$ cat config.mk
export PLATFORM = ihp-sg13g2
export DESIGN_NAME = fpm_fu_ctrl
export DESIGN_NICKNAME = d
export VERILOG_FILES = /design/src/rtl/fpm_pkg.sv /design/src/rtl/fpm_fu_ctrl_exc_detect.sv /design/src/rtl/fpm_fu_ctrl.sv
export SDC_FILE = /design/constraint.sdc
export NUM_CORES = 1
export LEC_CHECK = 0
export ABC_CLOCK_PERIOD_IN_PS = 1300
export BUFFER_PORTS_ARGS = -buffer_cell sg13g2_buf_2
export CORE_MARGIN = 20
export CORE_UTILIZATION = 30
export CTS_CLUSTER_SIZE = 4
export DETAILED_ROUTE_END_ITERATION = 16
export PLACE_DENSITY_LB_ADDON = 0.2
export SLEW_MARGIN = 20
export SYNTH_ARGS = -nofsm -noshare
export SYNTH_HDL_FRONTEND = slang
export SYNTH_HIERARCHICAL = 1
export SYNTH_SLANG_ARGS = --single-unit
$ cat constraint.sdc
create_clock -name clk -period 1.3 [get_ports clk]
set_clock_uncertainty 0.05 [all_clocks]
set_input_delay 0.065 -clock clk [delete_from_list [all_inputs] [get_ports clk]]
set_output_delay 0.065 -clock clk [all_outputs]
set_load 0.005 [all_outputs]
$ cat src/rtl/fpm_pkg.sv
// Shared definitions for the FP16 multiplier FU sequencer: field positions,
// special encodings, FSM states, flag bit positions and FP16 class helpers.
package fpm_pkg;

  localparam int FP16_W  = 16;
  localparam int EXP_MSB = 14;
  localparam int EXP_LSB = 10;
  localparam int MAN_W   = 10;

  localparam logic [14:0] FP16_QNAN = 15'h7FFF;
  localparam logic [14:0] FP16_INF  = 15'h7C00;

  typedef enum logic [1:0] {
    IDLE = 2'd0,
    EXEC = 2'd1,
    WB   = 2'd2
  } state_t;

  localparam int FLAGS_W      = 3;
  localparam int FLAG_INVALID = 2;
  localparam int FLAG_INF     = 1;
  localparam int FLAG_ZERO    = 0;

  // Magnitude is exactly infinity (sign ignored).
  function automatic logic fp16_is_inf(input logic [FP16_W-1:0] x);
    return x[EXP_MSB:0] == FP16_INF;
  endfunction

  // Magnitude is zero (either signed zero).
  function automatic logic fp16_is_zero(input logic [FP16_W-1:0] x);
    return x[EXP_MSB:0] == 15'h0000;
  endfunction

  // All-ones exponent with a non-zero mantissa.
  function automatic logic fp16_is_nan(input logic [FP16_W-1:0] x);
    return (x[EXP_MSB:EXP_LSB] == 5'h1F) && (x[MAN_W-1:0] != '0);
  endfunction

endpackage

$ cat src/rtl/fpm_fu_ctrl_exc_detect.sv
// Combinational FP16 exception classifier for the multiplier result.
// Flags: {invalid, inf, zero}. Only instantiated with FPM_EXC_FLAGS_EN.
module fpm_exc_detect
  import fpm_pkg::*;
(
  input  logic [FP16_W-1:0]  a,
  input  logic [FP16_W-1:0]  b,
  input  logic [FP16_W-1:0]  p,
  output logic [FLAGS_W-1:0] flags
);

  // Invalid covers a NaN product and the Inf x 0 operand pairing, which a
  // multiplier may or may not already have turned into a NaN.
  always_comb begin
    flags               = '0;
    flags[FLAG_INVALID] = fp16_is_nan(p) ||
                          (fp16_is_inf(a) && fp16_is_zero(b)) ||
                          (fp16_is_zero(a) && fp16_is_inf(b));
    flags[FLAG_INF]     = fp16_is_inf(p);
    flags[FLAG_ZERO]    = fp16_is_zero(p);
  end

endmodule

$ cat src/rtl/fpm_fu_ctrl.sv
// Sequencer around the FP16 multiplier FU: accepts an issue, holds operands
// at the multiplier for LATENCY cycles, captures the product and requests
// write-back until granted. Optional macro FPM_EXC_FLAGS_EN adds exception
// flag capture; without it wb_flags is constant zero.
//
// Handshakes: an issue transfers on a cycle with issue_valid && issue_ready;
// the issuer holds its request until then. A write-back transfers on a cycle
// with wb_req && wb_grant; wb_dst/wb_data/wb_flags are stable while wb_req is
// high and not granted. flush overrides both handshakes for that cycle.
module fpm_fu_ctrl
  import fpm_pkg::*;
#(
  parameter int LATENCY = 2,
  parameter int TAG_W   = 3
) (
  input  logic              clk,
  input  logic              rst_n,
  input  logic              issue_valid,
  output logic              issue_ready,
  input  logic [15:0]       issue_a,
  input  logic [15:0]       issue_b,
  input  logic [TAG_W-1:0]  issue_dst,
  input  logic              flush,
  output logic [15:0]       mul_a,
  output logic [15:0]       mul_b,
  input  logic [15:0]       mul_p,
  output logic              busy,
  output logic              wb_req,
  output logic [TAG_W-1:0]  wb_dst,
  output logic [15:0]       wb_data,
  input  logic              wb_grant,
  output logic [2:0]        wb_flags
);

  localparam logic [3:0] CNT_INIT = 4'(LATENCY - 1);

  state_t     state;
  logic [3:0] cnt;
  logic       accept;

`ifdef FPM_EXC_FLAGS_EN
  logic [FLAGS_W-1:0] flags_d;

  fpm_exc_detect u_exc_detect (
    .a     (mul_a),
    .b     (mul_b),
    .p     (mul_p),
    .flags (flags_d)
  );
`else
  assign wb_flags = 3'b000;
`endif

  // Ready in IDLE, or in WB when the result leaves this cycle; flush blocks.
  assign issue_ready = !flush && ((state == IDLE) || ((state == WB) && wb_grant));
  assign accept      = issue_valid && issue_ready;

  // Main FSM with registered busy/wb_req and operand/result registers.
  always_ff @(posedge clk or negedge rst_n) begin
    if (!rst_n) begin
      state    <= IDLE;
      cnt      <= 4'd0;
      mul_a    <= 16'h0000;
      mul_b    <= 16'h0000;
      wb_dst   <= '0;
      wb_data  <= 16'h0000;
      busy     <= 1'b0;
      wb_req   <= 1'b0;
`ifdef FPM_EXC_FLAGS_EN
      wb_flags <= 3'b000;
`endif
    end else if (flush) begin
      state  <= IDLE;
      busy   <= 1'b0;
      wb_req <= 1'b0;
    end else begin
      case (state)
        IDLE: begin
          if (accept) begin
            mul_a  <= issue_a;
            mul_b  <= issue_b;
            wb_dst <= issue_dst;
            cnt    <= CNT_INIT;
            state  <= EXEC;
            busy   <= 1'b1;
          end
        end
        EXEC: begin
          if (cnt != 4'd0) begin
            cnt <= cnt - 4'd1;
          end else begin
            wb_data  <= mul_p;
`ifdef FPM_EXC_FLAGS_EN
            wb_flags <= flags_d;
`endif
            state    <= WB;
            wb_req   <= 1'b1;
          end
        end
        WB: begin
          if (wb_grant) begin
            wb_req <= 1'b0;
            if (accept) begin
              mul_a  <= issue_a;
              mul_b  <= issue_b;
              wb_dst <= issue_dst;
              cnt    <= CNT_INIT;
              state  <= EXEC;
            end else begin
              state <= IDLE;
              busy  <= 1'b0;
            end
          end
        end
        default: begin
          state  <= IDLE;
          busy   <= 1'b0;
          wb_req <= 1'b0;
        end
      endcase
    end
  end

endmodule

==> results.sh <==
export IMPL_ys_ff_latch=59
export IMPL_fillerInstances=798
export IMPL_grt_busiest_layer="Metal2"
export IMPL_power_density_nw_per_um2=944.4
export IMPL_drt_pass1_iterations=4
export IMPL_area_growth_pct=52.31
export IMPL_fin_nets=417
export IMPL_post_cts_resized=0
export IMPL_viasPerCell=5.228
export IMPL_yosys_area_top_type="dfrbpq_1"
export IMPL_power_switching_mw=1.232
export IMPL_port_buffers=109
export IMPL_p_leak_nw=527.5
export IMPL_wl_per_cell_um=28.91
export IMPL_whs_ns=0.03728
export IMPL_core_um2=14230
export IMPL_cts_tree="built"
export IMPL_netlist_area_leader_share_pct=65.10
export IMPL_seq_power_share_pct=55.8
export IMPL_multi_input_area_um2=1330
export IMPL_grt_use_metal3_pct=8.470
export IMPL_metal4_usage_pct=0
export IMPL_clk_pin_slew_ns=0.03
export IMPL_critPathKind="reg2reg"
export IMPL_die_area_um2=26130
export IMPL_utilization_pct=47.52
export IMPL_grt_use_metal2_pct=14.66
export IMPL_initial_core_util_pct=31.20
export IMPL_cts_sinks=59
export IMPL_period_share_pct=89.59
export IMPL_clk_latency_ns=0.32
export IMPL_avgSynthCellArea_um2=27.24
export IMPL_swShare_pct=19.29
export IMPL_cts_buffers=17
export IMPL_hold_viol=0
export IMPL_grt_pass1_vias=2108
export IMPL_stdcell_area_um2=6762
export IMPL_violations="fanout limit"
export IMPL_hold_class="in2reg"
export IMPL_critPathArrivalTime_ns=1.32
export IMPL_num_io_pins=113
export IMPL_drt_total_wl_um=10520
export IMPL_hp_start="issue_valid"
export IMPL_cts_hold_buf=54
export IMPL_yosysSeqAreaShare_pct=65.10
export IMPL_relSlewSlack_pct=90.76
export IMPL_syn_area_um2=4440
export IMPL_yosys_warnings=3
export IMPL_grt_ovfl_total=0
export IMPL_placed_cell_area_um2=5461
export IMPL_nWellTaps=0
export IMPL_cp_end_kind="flip-flop"
export IMPL_postSynthCellCount=163
export IMPL_grt_pass1_wl_um=15780
export IMPL_clock_root_buffer="buf_4"
export IMPL_fin_crit_ns=1.165
export IMPL_gp_congestion=0.5469
export IMPL_cts_max_level=4
export IMPL_p_int_mw=5.154
export IMPL_critPathRequiredTime_ns=1.45
export IMPL_antenna_found_initial=0
export IMPL_rsz0062_at_grt="false"
export IMPL_row_count=31
export IMPL_final_cells=364
export IMPL_place_inst=288
export IMPL_r2r_start="state[1]$_DFFE_PN0P_"
export IMPL_grt_util_all_layers_pct=5.596
export IMPL_grt_max_degree=17
export IMPL_fp_dieH_um=161.7
export IMPL_clock_power_share_pct=22.8
export IMPL_cts_buffer_depth=2
export IMPL_power_frac_comb_pct=21.4
export IMPL_outcome="finished with violations"
export IMPL_cap_viol_max_count=0
export IMPL_finalSetupViolations=0
export IMPL_tns_ns=0
export IMPL_synthTopCellsByArea="dfrbpq_1 (65%), mux2_1 (19%), mux2_2 (3.1%)"
export IMPL_drc_errors=0
export IMPL_antenna_cells=0
export IMPL_path_max_fanout=8
export IMPL_drv_fanout=1
export IMPL_dieWidth_um=161.7
export IMPL_post_dp_hpwl_um=7544
export IMPL_final_antenna_net_count=0
export IMPL_drive_gt1_share_pct=40.11
export IMPL_ir_drop_uv=14140
export IMPL_worst_slew_pin_slew_ns=0.2317
export IMPL_vias=1903
export IMPL_yosysUniqueCellTypes=25
export IMPL_slew_violations=0
export IMPL_first_iter_violations=47
export IMPL_cts_setup_buffers=0
export IMPL_crit_start="state[1]$_DFFE_PN0P_"
export IMPL_regArea_um2=2890
export IMPL_critPathLaunchType="flip-flop"
export IMPL_fmax_ghz=0.8586
==> metal layers <==
| layer | vias to the layer above | routed length [um] |
|---|---|---|
| Metal1 | 1012 | - |
| Metal2 | 877 | 6110 |
| Metal3 | 14 | 4380 |
| Metal4 | 0 | 31 |
| Metal5 | - | 0 |
==> cell usage in the layout (no fill, tap or decap), drive strengths merged <==
| master | synthesis | final |
|---|---|---|
| and3 | 1 | 1 |
| o21ai | 6 | 6 |
| mux2 | 53 | 53 |
| a21oi | 4 | 4 |
| buf | 10 | 150 |
| tielo | 1 | 3 |
| nand3 | 3 | 3 |
| a221oi | 1 | 1 |
| nor4 | 1 | 1 |
| inv | 4 | 9 |
| nand2 | 2 | 2 |
| nor2 | 5 | 5 |
| or2 | 3 | 3 |
| and2 | 1 | 1 |
| dlygate4sd3 | 0 | 54 |
| nor3 | 4 | 4 |
| dfrbpq | 59 | 59 |
| nor2b | 1 | 1 |
| nand2b | 4 | 4 |
==> metrics by stage <==
stage	power, mW	setup slack, ns
after floorplan	4.158	0.2923
after global placement	4.859	0.1635
after detailed placement	4.849	0.1445
after CTS	6.443	0.1265
after global routing	6.685	0.05012
final	6.387	0.1353
==> power by group through the flow <==
stage	registers, mW	clock network (mW)	logic, mW
final	3.57	1.45	1.37
after global routing	3.62	1.58	1.48
after CTS	3.57	1.50	1.37
after detailed placement	3.59	0	1.26
after global placement	3.58	0	1.28
after floorplan	3.56	0	0.595
==> cell type report <==
type / count / share of cell area (%)
inverter: 4 / 0.3220
multi-input combinational: 89 / 19.67
tie: 3 / 0.3220
sequential: 59 / 42.74
clock buffer: 17 / 5.796
clock inverter: 5 / 0.4025
timing repair buffer: 187 / 30.75
==> registers in the layout, summed over array words and instances, names as in the netlist <==
signal and cells:
mul_b 16, state 2, busy 1, cnt 4, wb_req 1, mul_a 16
wb_dst 3, wb_data 16
==> logic make-up (layout without fill, tap and decap cells) <==
kind of cell           count (synthesis)  in the layout  synth area share (%)
flip-flops                            59             59                 65.10
other                                  1              3                0.1635
AO/OA/AOI/OAI                         11             11                 2.370
AND/OR/NAND/NOR                       25             25                 5.640
buffers and inverters                 14            213                 4.781
multiplexers                          53             53                 21.95
==> cells in the mapped netlist <==
cell / count
and3_1: 1
dfrbpq_1: 59
nor2_2: 1
nor2b_2: 1
mux2_1: 46
o21ai_1: 6
mux2_2: 7
nand2b_1: 3
nand2_1: 2
nor3_2: 1
a221oi_1: 1
and2_1: 1
buf_4: 2
nor2_1: 4
buf_8: 4
a21oi_1: 4
nor4_2: 1
nor3_1: 3
buf_16: 1
tielo: 1
nand2b_2: 1
or2_1: 3
buf_1: 3
nand3_1: 3
inv_1: 4
==> worst max-delay path, cell delays in order, from the launching register on <==
cell      delay, ns
dfrbpq_1       0.20
nand2b_2       0.15
nor2_2         0.08
and2_1         0.22
buf_4          0.19
mux2_1         0.17
==> worst paths after layout <==
check	slack, ns	to	cells past startpoint
worst max-delay path	0.14	wb_data[3]$_DFFE_PN0P_	5
worst min-delay path	0.04	busy$_DFFE_PN0P_	5
worst max register to register	0.14	wb_data[3]$_DFFE_PN0P_	5
worst min register to register	0.24	cnt[3]$_DFFE_PN0P_	2
max in group asynchronous	0.46	wb_req$_DFFE_PN0P_	4
min in group asynchronous	0.29	mul_a[10]$_DFFE_PN0P_	2
Note: power is estimated with default switching activity, not from simulation.
